[config.mk]
export PLATFORM = ihp-sg13g2
export DESIGN_NAME = nubus_slave_block_flat
export DESIGN_NICKNAME = d
export VERILOG_FILES = /design/src/rtl/nubus_pkg.sv /design/src/rtl/nubus_slave_block_if.sv /design/src/rtl/nubus_addr_decode.sv /design/src/rtl/nubus_slave_block.sv /design/src/flat_wrapper.sv
export SDC_FILE = /design/constraint.sdc
export NUM_CORES = 1
export LEC_CHECK = 0
export BUFFER_PORTS_ARGS = -buffer_cell sg13g2_buf_1
export CAP_MARGIN = 20
export CORE_MARGIN = 30
export CORE_UTILIZATION = 40
export CTS_BUF_LIST = sg13g2_buf_16
export CTS_CLUSTER_SIZE = 5
export DETAILED_ROUTE_END_ITERATION = 16
export SLEW_MARGIN = 20
export SYNTH_ARGS = -nofsm -noshare
export SYNTH_HDL_FRONTEND = slang
export SYNTH_SLANG_ARGS = --single-unit
[constraint.sdc]
create_clock -name nub_clk -period 2 [get_ports nub_clk]
set_input_delay 0.2 -clock nub_clk [delete_from_list [all_inputs] [get_ports nub_clk]]
set_output_delay 0.2 -clock nub_clk [all_outputs]
set_load 0.02 [all_outputs]
[src/rtl/nubus_pkg.sv]
// Shared types and constants for the NuBus slave engine: FSM states,
// ack status codes, transfer-size codes and the block-length table.
package nubus_pkg;

  typedef enum logic [1:0] {
    S_IDLE,
    S_WDATA,
    S_MEM,
    S_ACK
  } state_t;

  // Ack status {tm1n, tm0n} as driven on the bus
  localparam logic [1:0] ST_COMPLETE = 2'b00;
  localparam logic [1:0] ST_ERROR    = 2'b01;
  localparam logic [1:0] ST_TIMEOUT  = 2'b10;
  localparam logic [1:0] ST_BEAT     = 2'b11;

  // Size codes {tm0n, a[1:0]}; any code with tm0n=0 is a byte access
  localparam logic [2:0] SZ_WORD    = 3'b100;
  localparam logic [2:0] SZ_BLOCK   = 3'b101;
  localparam logic [2:0] SZ_HALF_LO = 3'b110;
  localparam logic [2:0] SZ_HALF_HI = 3'b111;

  typedef struct packed {
    logic       ok;
    logic [3:0] lanes;
    logic [3:0] beats_m1;
  } size_t;

  // Block code a[5:2] to (beats - 1); the result doubles as the wrap mask.
  // Zero marks an illegal code.
  function automatic logic [3:0] block_beats_m1(input logic [3:0] code);
    case (code)
      4'b0001: return 4'd1;
      4'b0010: return 4'd3;
      4'b0100: return 4'd7;
      4'b1000: return 4'd15;
      default: return 4'd0;
    endcase
  endfunction

  function automatic size_t decode_size(input logic tm0n, input logic [5:0] a_lo);
    size_t r;
    r.ok       = 1'b1;
    r.lanes    = 4'b1111;
    r.beats_m1 = 4'd0;
    if (!tm0n) begin
      r.lanes = 4'b0001 << a_lo[1:0];
    end else begin
      case ({tm0n, a_lo[1:0]})
        SZ_WORD:    r.lanes = 4'b1111;
        SZ_HALF_LO: r.lanes = 4'b0011;
        SZ_HALF_HI: r.lanes = 4'b1100;
        SZ_BLOCK: begin
          r.beats_m1 = block_beats_m1(a_lo[5:2]);
          r.ok       = (r.beats_m1 != 4'd0);
        end
        default: r.ok = 1'b0;
      endcase
    end
    return r;
  endfunction

endpackage

[src/rtl/nubus_slave_block_if.sv]
// NuBus-side and card-memory-side signals of the slave engine.
// The slave modport is the engine's view; master is the pads/memory view.
interface nubus_slave_block_if;
  logic        nub_startn_i;
  logic        nub_tm1n_i;
  logic        nub_tm0n_i;
  logic [31:0] nub_adn_i;
  logic        slv_ackn_o;
  logic        slv_tm1n_o;
  logic        slv_tm0n_o;
  logic [31:0] slv_adn_o;
  logic        slv_adoe_o;
  logic        slv_ctloe_o;
  logic        mem_valid;
  logic [31:0] mem_addr;
  logic [31:0] mem_wdata;
  logic [3:0]  mem_write;
  logic        mem_ready;
  logic [31:0] mem_rdata;

  modport slave (
    input  nub_startn_i, nub_tm1n_i, nub_tm0n_i, nub_adn_i, mem_ready, mem_rdata,
    output slv_ackn_o, slv_tm1n_o, slv_tm0n_o, slv_adn_o, slv_adoe_o, slv_ctloe_o,
           mem_valid, mem_addr, mem_wdata, mem_write
  );

  modport master (
    output nub_startn_i, nub_tm1n_i, nub_tm0n_i, nub_adn_i, mem_ready, mem_rdata,
    input  slv_ackn_o, slv_tm1n_o, slv_tm0n_o, slv_adn_o, slv_adoe_o, slv_ctloe_o,
           mem_valid, mem_addr, mem_wdata, mem_write
  );
endinterface

[src/rtl/nubus_addr_decode.sv]
// Combinational slot / expansion-window match on the true address a[31:24].
// Slot space has priority; among windows the lowest index wins.
module nubus_addr_decode #(
  parameter logic [3:0]             SLOTS_ADDRESS = 4'hF,
  parameter int                     N_WINDOWS     = 2,
  parameter logic [8*N_WINDOWS-1:0] WIN_BASE      = {N_WINDOWS{8'h00}},
  parameter logic [8*N_WINDOWS-1:0] WIN_MASK      = {N_WINDOWS{8'hC0}}
) (
  input  logic [3:0]           idn,
  input  logic [7:0]           a_hi,
  output logic                 hit,
  output logic [N_WINDOWS-1:0] win
);

  // Scan windows from the top down so the lowest matching index is kept
  always_comb begin
    hit = 1'b0;
    win = '0;
    if (a_hi == {SLOTS_ADDRESS, ~idn}) begin
      hit = 1'b1;
    end else begin
      for (int i = N_WINDOWS - 1; i >= 0; i--) begin
        if ((a_hi & WIN_MASK[8*i +: 8]) == (WIN_BASE[8*i +: 8] & WIN_MASK[8*i +: 8])) begin
          hit    = 1'b1;
          win    = '0;
          win[i] = 1'b1;
        end
      end
    end
  end

endmodule

[src/rtl/nubus_slave_block.sv]
// NuBus slave engine: decodes slot/window space, sizes byte lanes, runs
// single and wrapping block transfers against the card memory bus and
// returns NuBus completion status.
// Build option NUBUS_SLAVE_TIMEOUT_EN: abort a memory access with TIMEOUT
// status after TIMEOUT_CYCLES cycles without mem_ready.
module nubus_slave_block
  import nubus_pkg::*;
#(
  parameter logic [3:0]             SLOTS_ADDRESS  = 4'hF,
  parameter int                     N_WINDOWS      = 2,
  parameter logic [8*N_WINDOWS-1:0] WIN_BASE       = {N_WINDOWS{8'h00}},
  parameter logic [8*N_WINDOWS-1:0] WIN_MASK       = {N_WINDOWS{8'hC0}},
  parameter int                     TIMEOUT_CYCLES = 255
) (
  input  logic                 nub_clk,
  input  logic                 nub_reset,
  input  logic [3:0]           nub_idn,
  nubus_slave_block_if.slave   bus,
  output logic                 slv_busy_o,
  output logic [N_WINDOWS-1:0] slv_win_o
);

`ifdef NUBUS_SLAVE_TIMEOUT_EN
  localparam bit TIMEOUT_EN = 1'b1;
`else
  localparam bit TIMEOUT_EN = 1'b0;
`endif

  state_t                 state_q, state_d;
  logic [31:0]            addr_q, addr_d;
  logic [31:0]            wdata_q, wdata_d;
  logic [31:0]            rdata_q, rdata_d;
  logic [3:0]             lanes_q, lanes_d;
  logic                   write_q, write_d;
  logic [1:0]             status_q, status_d;
  logic [3:0]             beats_q, beats_d;
  logic [3:0]             mask_q, mask_d;
  logic [N_WINDOWS-1:0]   win_q, win_d;
  logic [15:0]            cnt_q, cnt_d;

  logic [31:0]            a_in;
  logic                   hit;
  logic [N_WINDOWS-1:0]   win_hit;
  size_t                  sz;

  assign a_in = ~bus.nub_adn_i;
  assign sz   = decode_size(bus.nub_tm0n_i, a_in[5:0]);

  nubus_addr_decode #(
    .SLOTS_ADDRESS (SLOTS_ADDRESS),
    .N_WINDOWS     (N_WINDOWS),
    .WIN_BASE      (WIN_BASE),
    .WIN_MASK      (WIN_MASK)
  ) u_decode (
    .idn  (nub_idn),
    .a_hi (a_in[31:24]),
    .hit  (hit),
    .win  (win_hit)
  );

  // State and transaction context registers
  always_ff @(posedge nub_clk) begin
    if (nub_reset) begin
      state_q  <= S_IDLE;
      addr_q   <= '0;
      wdata_q  <= '0;
      rdata_q  <= '0;
      lanes_q  <= '0;
      write_q  <= 1'b0;
      status_q <= ST_BEAT;
      beats_q  <= '0;
      mask_q   <= '0;
      win_q    <= '0;
      cnt_q    <= '0;
    end else begin
      state_q  <= state_d;
      addr_q   <= addr_d;
      wdata_q  <= wdata_d;
      rdata_q  <= rdata_d;
      lanes_q  <= lanes_d;
      write_q  <= write_d;
      status_q <= status_d;
      beats_q  <= beats_d;
      mask_q   <= mask_d;
      win_q    <= win_d;
      cnt_q    <= cnt_d;
    end
  end

  // Next-state and context update: start decode, data capture, beat sequencing
  always_comb begin
    state_d  = state_q;
    addr_d   = addr_q;
    wdata_d  = wdata_q;
    rdata_d  = rdata_q;
    lanes_d  = lanes_q;
    write_d  = write_q;
    status_d = status_q;
    beats_d  = beats_q;
    mask_d   = mask_q;
    win_d    = win_q;
    cnt_d    = cnt_q;
    case (state_q)
      S_IDLE: begin
        if (!bus.nub_startn_i && hit) begin
          addr_d  = {a_in[31:2], 2'b00};
          write_d = !bus.nub_tm1n_i;
          lanes_d = sz.lanes;
          beats_d = sz.beats_m1;
          mask_d  = sz.beats_m1;
          win_d   = win_hit;
          cnt_d   = '0;
          if (!sz.ok) begin
            status_d = ST_ERROR;
            state_d  = S_ACK;
          end else if (!bus.nub_tm1n_i) begin
            state_d = S_WDATA;
          end else begin
            state_d = S_MEM;
          end
        end
      end
      S_WDATA: begin
        wdata_d = ~bus.nub_adn_i;
        cnt_d   = '0;
        state_d = S_MEM;
      end
      S_MEM: begin
        if (bus.mem_ready) begin
          if (!write_q) rdata_d = bus.mem_rdata;
          status_d = (beats_q == 4'd0) ? ST_COMPLETE : ST_BEAT;
          state_d  = S_ACK;
        end else if (TIMEOUT_EN && (cnt_q == 16'(TIMEOUT_CYCLES - 1))) begin
          status_d = ST_TIMEOUT;
          state_d  = S_ACK;
        end else begin
          cnt_d = cnt_q + 16'd1;
        end
      end
      S_ACK: begin
        if (status_q == ST_BEAT) begin
          beats_d     = beats_q - 4'd1;
          addr_d[5:2] = (addr_q[5:2] & ~mask_q) | ((addr_q[5:2] + 4'd1) & mask_q);
          cnt_d       = '0;
          state_d     = write_q ? S_WDATA : S_MEM;
        end else begin
          state_d = S_IDLE;
        end
      end
      default: state_d = S_IDLE;
    endcase
  end

  // Bus and memory strobes decoded from the current state
  always_comb begin
    bus.slv_ackn_o  = 1'b1;
    bus.slv_tm1n_o  = 1'b1;
    bus.slv_tm0n_o  = 1'b1;
    bus.slv_adoe_o  = 1'b0;
    bus.slv_ctloe_o = 1'b0;
    bus.mem_valid   = 1'b0;
    bus.mem_write   = 4'b0000;
    case (state_q)
      S_MEM: begin
        bus.mem_valid = 1'b1;
        bus.mem_write = write_q ? lanes_q : 4'b0000;
      end
      S_ACK: begin
        bus.slv_ackn_o  = 1'b0;
        bus.slv_tm1n_o  = status_q[1];
        bus.slv_tm0n_o  = status_q[0];
        bus.slv_ctloe_o = 1'b1;
        bus.slv_adoe_o  = !write_q;
      end
      default: ;
    endcase
  end

  assign bus.slv_adn_o = ~rdata_q;
  assign bus.mem_addr  = addr_q;
  assign bus.mem_wdata = wdata_q;
  assign slv_busy_o    = (state_q != S_IDLE);
  assign slv_win_o     = win_q;

endmodule

[src/flat_wrapper.sv]
// flat-port wrapper written by rule: the top's interface ports become plain ports
module nubus_slave_block_flat import nubus_pkg::*;
#(
  parameter logic [3:0]             SLOTS_ADDRESS  = 4'hF,
  parameter int                     N_WINDOWS      = 2,
  parameter logic [8*N_WINDOWS-1:0] WIN_BASE       = {N_WINDOWS{8'h00}},
  parameter logic [8*N_WINDOWS-1:0] WIN_MASK       = {N_WINDOWS{8'hC0}},
  parameter int                     TIMEOUT_CYCLES = 255
)
  (nub_clk, nub_reset, nub_idn, slv_busy_o, slv_win_o, bus_nub_startn_i, bus_nub_tm1n_i, bus_nub_tm0n_i, bus_nub_adn_i, bus_mem_ready, bus_mem_rdata, bus_slv_ackn_o, bus_slv_tm1n_o, bus_slv_tm0n_o, bus_slv_adn_o, bus_slv_adoe_o, bus_slv_ctloe_o, bus_mem_valid, bus_mem_addr, bus_mem_wdata, bus_mem_write);
  nubus_slave_block_if bus_i ();
  input  logic nub_clk;
  input  logic nub_reset;
  input  logic [3:0] nub_idn;
  output logic slv_busy_o;
  output logic [N_WINDOWS-1:0] slv_win_o;
  input wire logic [$bits(bus_i.nub_startn_i)-1:0] bus_nub_startn_i;
  input wire logic [$bits(bus_i.nub_tm1n_i)-1:0] bus_nub_tm1n_i;
  input wire logic [$bits(bus_i.nub_tm0n_i)-1:0] bus_nub_tm0n_i;
  input wire logic [$bits(bus_i.nub_adn_i)-1:0] bus_nub_adn_i;
  input wire logic [$bits(bus_i.mem_ready)-1:0] bus_mem_ready;
  input wire logic [$bits(bus_i.mem_rdata)-1:0] bus_mem_rdata;
  output wire logic [$bits(bus_i.slv_ackn_o)-1:0] bus_slv_ackn_o;
  output wire logic [$bits(bus_i.slv_tm1n_o)-1:0] bus_slv_tm1n_o;
  output wire logic [$bits(bus_i.slv_tm0n_o)-1:0] bus_slv_tm0n_o;
  output wire logic [$bits(bus_i.slv_adn_o)-1:0] bus_slv_adn_o;
  output wire logic [$bits(bus_i.slv_adoe_o)-1:0] bus_slv_adoe_o;
  output wire logic [$bits(bus_i.slv_ctloe_o)-1:0] bus_slv_ctloe_o;
  output wire logic [$bits(bus_i.mem_valid)-1:0] bus_mem_valid;
  output wire logic [$bits(bus_i.mem_addr)-1:0] bus_mem_addr;
  output wire logic [$bits(bus_i.mem_wdata)-1:0] bus_mem_wdata;
  output wire logic [$bits(bus_i.mem_write)-1:0] bus_mem_write;
  assign bus_i.nub_startn_i = bus_nub_startn_i;
  assign bus_i.nub_tm1n_i = bus_nub_tm1n_i;
  assign bus_i.nub_tm0n_i = bus_nub_tm0n_i;
  assign bus_i.nub_adn_i = bus_nub_adn_i;
  assign bus_i.mem_ready = bus_mem_ready;
  assign bus_i.mem_rdata = bus_mem_rdata;
  assign bus_slv_ackn_o = bus_i.slv_ackn_o;
  assign bus_slv_tm1n_o = bus_i.slv_tm1n_o;
  assign bus_slv_tm0n_o = bus_i.slv_tm0n_o;
  assign bus_slv_adn_o = bus_i.slv_adn_o;
  assign bus_slv_adoe_o = bus_i.slv_adoe_o;
  assign bus_slv_ctloe_o = bus_i.slv_ctloe_o;
  assign bus_mem_valid = bus_i.mem_valid;
  assign bus_mem_addr = bus_i.mem_addr;
  assign bus_mem_wdata = bus_i.mem_wdata;
  assign bus_mem_write = bus_i.mem_write;
  nubus_slave_block #(.SLOTS_ADDRESS(SLOTS_ADDRESS), .N_WINDOWS(N_WINDOWS), .WIN_BASE(WIN_BASE), .WIN_MASK(WIN_MASK), .TIMEOUT_CYCLES(TIMEOUT_CYCLES)) u_core (.nub_clk(nub_clk), .nub_reset(nub_reset), .nub_idn(nub_idn), .bus(bus_i), .slv_busy_o(slv_busy_o), .slv_win_o(slv_win_o));
endmodule
=== Word-level counts from Yosys, hierarchy flattened ===
Index checks and enable logic that the tools add are counted.

* Bitwise gates (word level): 8
* Shift operators: 1
* Multiplexer cells: 39
* Equality and inequality tests: 17
* $add $sub $neg: 2
* Reduce and logical (&&, ||, !) cells: 17

{| class="wikitable"
|+ Operator list
! operator !! number
|-
| $not A32 Y32 || 2
|-
| $mux W4 || 10
|-
| $pmux W4 S2 || 3
|-
| $mux W2 || 11
|-
| $pmux W4 S4 || 1
|-
| $eq A3 B3 Y1 const B || 4
|-
| $mux W1 || 10
|-
| $and A4 B4 Y4 || 2
|-
| $eq A8 B8 Y1 || 1
|-
| $logic_not A8 Y1 || 1
|-
| $not A4 Y4 || 2
|-
| $pmux W2 S4 || 1
|-
| $eq A2 B2 Y1 const B || 3
|-
| $mux W6 || 1
|-
| $reduce_and A3 Y1 || 2
|-
| $reduce_bool A2 Y1 || 3
|-
| $add A4 B1 Y4 const B || 1
|-
| $eq A4 B1 Y1 const B || 1
|-
| $eq A4 B2 Y1 const B || 1
|-
| $eq A4 B3 Y1 const B || 1
|-
| $eq A4 B4 Y1 const B || 1
|-
| $logic_not A4 Y1 || 1
|-
| $ne A2 B1 Y1 const B || 2
|-
| $ne A2 B2 Y1 const B || 2
|-
| 14 further kinds || 17
|}

* Output and inout port bits: 109
* Input port bits: 74
* Bits in registers: 113
* Word-level logic and storage cells: 95

=== Logic depth before layout (Yosys ltp) ===
* Depth in word-level cells: 11
* Mapped depth: 10
* Depth with buffers taken out: 6

=== Modules after synthesis ===
A second synthesis with hierarchy kept.

* Cells, all modules: 635
* Area total of the unflattened synthesis: 9951.9 sq um

{| class="wikitable"
|+ By module, submodules not included
! module !! seq. area each (sq um) !! area each (sq um) !! times used !! cells an instance
|-
| nubus_slave_block || 5535.7 || 9832.2 || 1 || 624
|-
| nubus_addr_decode || 0.0 || 119.8 || 1 || 11
|}

=== Worst setup path after synthesis ===
No wires, ideal clock.

* Path type: input -> register
* Start: in bus_nub_adn_i[28]
* End: reg u_core.addr_q[10], in the netlist u_core.bus.mem_addr[10]
* Library setup time: 0.127 ns
* Buffers on the path: 3
* Arrival: 1.104 ns
* Data required time: 1.873 ns
* Stages: 8
* Slack: 0.769 ns
* Path through: or4_1 nor4_2 a21o_2 buf_8 buf_16 buf_16 nor2_2 nor3_2

* Longest elaborated chain between the ends: 5

{| class="wikitable"
|+ RTL lines
! what !! RTL line !! RTL
|-
| from (decl) || flat_wrapper.sv:20 || <nowiki>input wire logic [$bits(bus_i.nub_adn_i)-1:0] bus_nub_adn_i;</nowiki>
|-
| $not A32 Y32 || nubus_slave_block.sv:46 || <nowiki>assign a_in = ~bus.nub_adn_i;</nowiki>
|-
| $eq A8 B8 Y1 || nubus_addr_decode.sv:19 || <nowiki>if (a_hi == {SLOTS_ADDRESS, ~idn}) begin</nowiki>
|-
| $mux W1 || nubus_addr_decode.sv:19 ||
|-
| $logic_and A1 B1 Y1 || nubus_slave_block.sv:105 || <nowiki>if (!bus.nub_startn_i && hit) begin</nowiki>
|-
| $reduce_and A2 Y1 (no line) || -- ||
|-
| to (signal assigned) || nubus_slave_block.sv:77 || <nowiki>addr_q <= addr_d;</nowiki>
|-
| to (decl) || nubus_slave_block.sv:30 || <nowiki>logic [31:0] addr_q, addr_d;</nowiki>
|}

No other way between the ends.
A chain may end at the register's enable or synchronous reset.

=== Worst setup path after layout ===
* Start: reg u_core.state_q[1]
* End: out bus_slv_ctloe_o

* Longest elaborated chain between the ends: 2

{| class="wikitable"
|+ RTL lines
! what !! RTL line !! RTL
|-
| from (decl) || nubus_slave_block.sv:29 || <nowiki>state_t state_q, state_d;</nowiki>
|-
| from (signal assigned) || nubus_slave_block.sv:76 || <nowiki>state_q <= state_d;</nowiki>
|-
| $eq A2 B2 Y1 || nubus_slave_block.sv:163 || <nowiki>case (state_q)</nowiki>
|-
| $mux W1 || nubus_slave_block.sv:163 ||
|-
| to (decl) || flat_wrapper.sv:28 || <nowiki>output wire logic [$bits(bus_i.slv_ctloe_o)-1:0] bus_slv_ctloe_o;</nowiki>
|}

No other way between the ends.

==> results.py <==
metrics = {
    "outcome": {
        "status": "finished with violations",
        "violations": "fanout limit",
    },
    "logic_synthesis": {
        "synthTopCellsByArea": "dfrbpq_1 54%, nand2_1 8.3%, a21oi_1 4.8%, nor2_1 4.4%, o21ai_1 4.4%",
        "synth_top_area_share_pct": 54.17,
        "synth-seq-cells": 112,
        "avgSynthCellArea_sq_um": 16.20,
        "synth_cells": 625,
        "ys_warn_count": 1,
        "yosysTopAreaCell": "dfrbpq_1",
        "netlist-cell-type-count": 39,
        "synthFlopType": "dfrbpq_1",
        "netlist_area_sq_um": 10130,
        "seq_area_frac_synth_pct": 54.17,
    },
    "grt": {
        "antenna_found_initial": 0,
        "grtUsageTotal_pct": 6.402,
        "grt_pass1_vias": 4823,
        "grt_max_degree": 17,
        "grt_pass1_wl_um": 33940,
        "overflow": 0,
    },
    "worst_setup_path": {
        "cp_top_family": "buffers and inverters",
        "path_common_cell": "buf_1",
        "worstSetupPathDepth": 5,
        "r2r_setup_slack_ns": 0.49,
        "end_kind": "output port",
        "worstPathMaxFanout": 8,
        "crit_path_start_kind": "register",
        "worstSetupPathType": "reg2out",
        "crit_required_ns": 1.80,
        "crit_slowest_cell": "dfrbpq_1",
        "r2r-start": "u_core.state_q[1]",
        "path_cells": "nand2_1 > inv_1 > buf_1 > buf_1 > buf_1",
        "worstPathArrival_ns": 1.33,
        "critPathCapture": "bus_slv_ctloe_o",
        "worstRegToRegCells": 6,
        "crit_start": "u_core.state_q[1]",
        "reg2reg_to": "u_core.rdata_q[5]",
        "crit_buf_inv": 4,
        "max_stage_delay_ns": 0.24,
    },
    "floorplan": {
        "fp.coreArea_sq_um": 25220,
        "initial_core_util_pct": 40.15,
        "io_pins": 183,
        "rows": 42,
        "die_width_um": 219.1,
        "n_tap_cell": 0,
        "die_area_sq_um": 48010,
        "fp.dieH_um": 219.1,
    },
    "sta": {
        "rsz0062_at_grt": "no",
        "report.final.hold_viol_count": 0,
        "drv_fanout": 1,
        "skew_ns": 0.002382,
        "setup_violations": 0,
        "fin_crit_ns": 1.526,
        "clock.fmax_mhz": 655.3,
        "finalMaxSlewViolations": 0,
        "setup_tns_ns": 0,
        "fin_crit_sh_pct": 76.31,
        "worst_pin_slew_ns": 0.4761,
        "relSlewSlack_pct": 81.01,
        "postLayoutSetupSlackWorst_ns": 0.4739,
    },
    "power": {
        "combPwrFrac_pct": 6.6,
        "p_leak_nw": 821.5,
        "ir_worst_vdd_mv": 11.57,
        "power.density_nw_per_um2": 416.8,
        "switching_power_mw": 0.8670,
        "clkPwrFrac_pct": 34.4,
        "internal_power_mw": 4.479,
        "p_seq_share_pct": 59.0,
        "switching_share_pct": 16.22,
    },
    "cells_and_area": {
        "mostFrequentLayoutCell": "buf_1",
        "drive_above_1_share_pct": 5.431,
        "nNetsFinal": 1015,
        "final_cell_mix": "229 x buf_1, 116 x nand2_1, 112 x dfrbpq_1, 112 x tiehi, 62 x nor2_1",
        "syn_to_final_growth_pct": 26.64,
        "diodes": 0,
    },
    "cts": {
        "clock_latency_ns": 0.22,
        "ctsHtreeMaxLevel": 4,
        "cts_resized": 0,
        "clk_path_buf_depth": 2,
        "cts_inserted_buffers": 17,
        "cts_hold_buf": 0,
        "postCtsSetupBuffers": 0,
        "cts_root_buf": "buf_16",
        "clock_sinks": 112,
        "path_clk_slew_ns": 0.03,
        "cts_tree": "built",
    },
    "routing": {
        "drc": 0,
        "drt_iter0_drc": 149,
        "vias": 4650,
        "post_drt_wl_per_cell_um": 24.51,
        "ant_nets": 0,
        "drtPass1Iterations": 4,
        "vias_per_cell": 4.952,
        "drt_wl_total_um": 23010,
    },
    "hold_path": {
        "hp-class": "in2reg",
    },
    "place": {
        "place_ws_ns": 0.3734,
        "portBuffers": 179,
        "hpwlAfterDp_um": 19340,
        "gp_congestion": 0.5786,
    },
    "flow_run": {
        "drv_cap": 0,
    },
}
==> area by class of cell <==
type	instances	area, sq um
fill	1504	12400
sequential	112	5487
multi-input combinational	419	3767
timing repair buffer	234	1736
tie	115	834.6
clock buffer	17	771.1
inverter	42	230.4
==> worst min path at each step <==
stage / cells after the start / slack [ns] / startpoint / end
4_1_cts: 3 / 0.13 / bus_mem_rdata[29] / u_core.rdata_q[29]
5_1_grt: 3 / 0.12 / bus_mem_rdata[4] / u_core.rdata_q[4]
6_report: 3 / 0.15 / bus_mem_rdata[12] / u_core.rdata_q[12]
3_3_place_gp: 2 / 0.28 / u_core.lanes_q[1] / u_core.lanes_q[1]
2_1_floorplan: 2 / 0.27 / u_core.lanes_q[1] / u_core.lanes_q[1]
3_5_place_dp: 2 / 0.29 / u_core.lanes_q[1] / u_core.lanes_q[1]
==> synth_stat cells (2+ instances only) <==
cell type,number
a21o_1,3
a21oi_1,54
a221oi_1,5
and2_1,36
buf_1,33
buf_16,3
buf_2,4
buf_4,2
buf_8,8
dfrbpq_1,112
inv_1,41
mux2_1,3
nand2_1,116
nand2b_1,8
nand3_1,4
nand3b_1,3
nand4_1,5
nor2_1,62
nor2_2,12
nor2b_1,5
nor3_1,21
nor3_2,12
o21ai_1,49
or2_1,2
or3_1,3
xor2_1,6
==> metal layers <==
metal	track usage [%]	vias up	routed length, um
Metal5	0	-	0
Metal4	0	0	124
Metal3	10.54	23	10750
Metal2	15.59	2015	12140
Metal1	-	2612	-
==> stage by stage <==
stage                     total power, mW  std cells  hold slack (ns)  util, %  area, sq um
final                               5.346        939           0.1493    50.85        12830
after floorplan                     3.421        738           0.2721        -        10950
after detailed placement            3.536        922           0.2893    47.79        12050
after global placement              3.533        922           0.2840    47.79        12050
after CTS                           5.391        939           0.1260    50.85        12830
after global routing                5.501        939           0.1238    50.85        12830
==> power groups by stage <==
stage | registers, mW | logic (mW) | clock network [mW]
6_report | 3.16 | 0.352 | 1.84
3_3_place_gp | 3.18 | 0.351 | 0
5_1_grt | 3.16 | 0.395 | 1.95
2_1_floorplan | 3.21 | 0.212 | 0
3_5_place_dp | 3.18 | 0.354 | 0
4_1_cts | 3.16 | 0.355 | 1.88
==> registers in the layout (all words and copies together) (netlist names) <==
| signal | flops |
|---|---|
| u_core.slv_win_o | 1 |
| u_core.lanes_q | 4 |
| u_core.bus.mem_addr | 30 |
| u_core.write_q | 1 |
| u_core.bus.mem_wdata | 32 |
| u_core.status_q | 2 |
| u_core.beats_q | 4 |
| u_core.rdata_q | 32 |
| u_core.state_q | 2 |
| u_core.mask_q | 4 |
==> logic make-up (layout without fill, tap and decap cells) <==
logic type             Yosys count  in the layout  share of synthesized area (%)
AND/OR/NAND/NOR                295            295                          24.94
flip-flops                     112            112                          54.17
other                            2            115                         0.1433
XOR/XNOR                         7              7                          1.003
buffers and inverters           92            293                          8.492
AO/OA/AOI/OAI                  114            114                          10.71
multiplexers                     3              3                         0.5374
==> worst reg2reg max path, stage by stage, from the launching register on <==
cell,delay [ns]
dfrbpq_1,0.24
nor2b_2,0.20
and2_1,0.19
nor2b_1,0.35
buf_1,0.23
nand2_1,0.09
a21oi_1,0.09
Power figures use the tool's default switching activity.
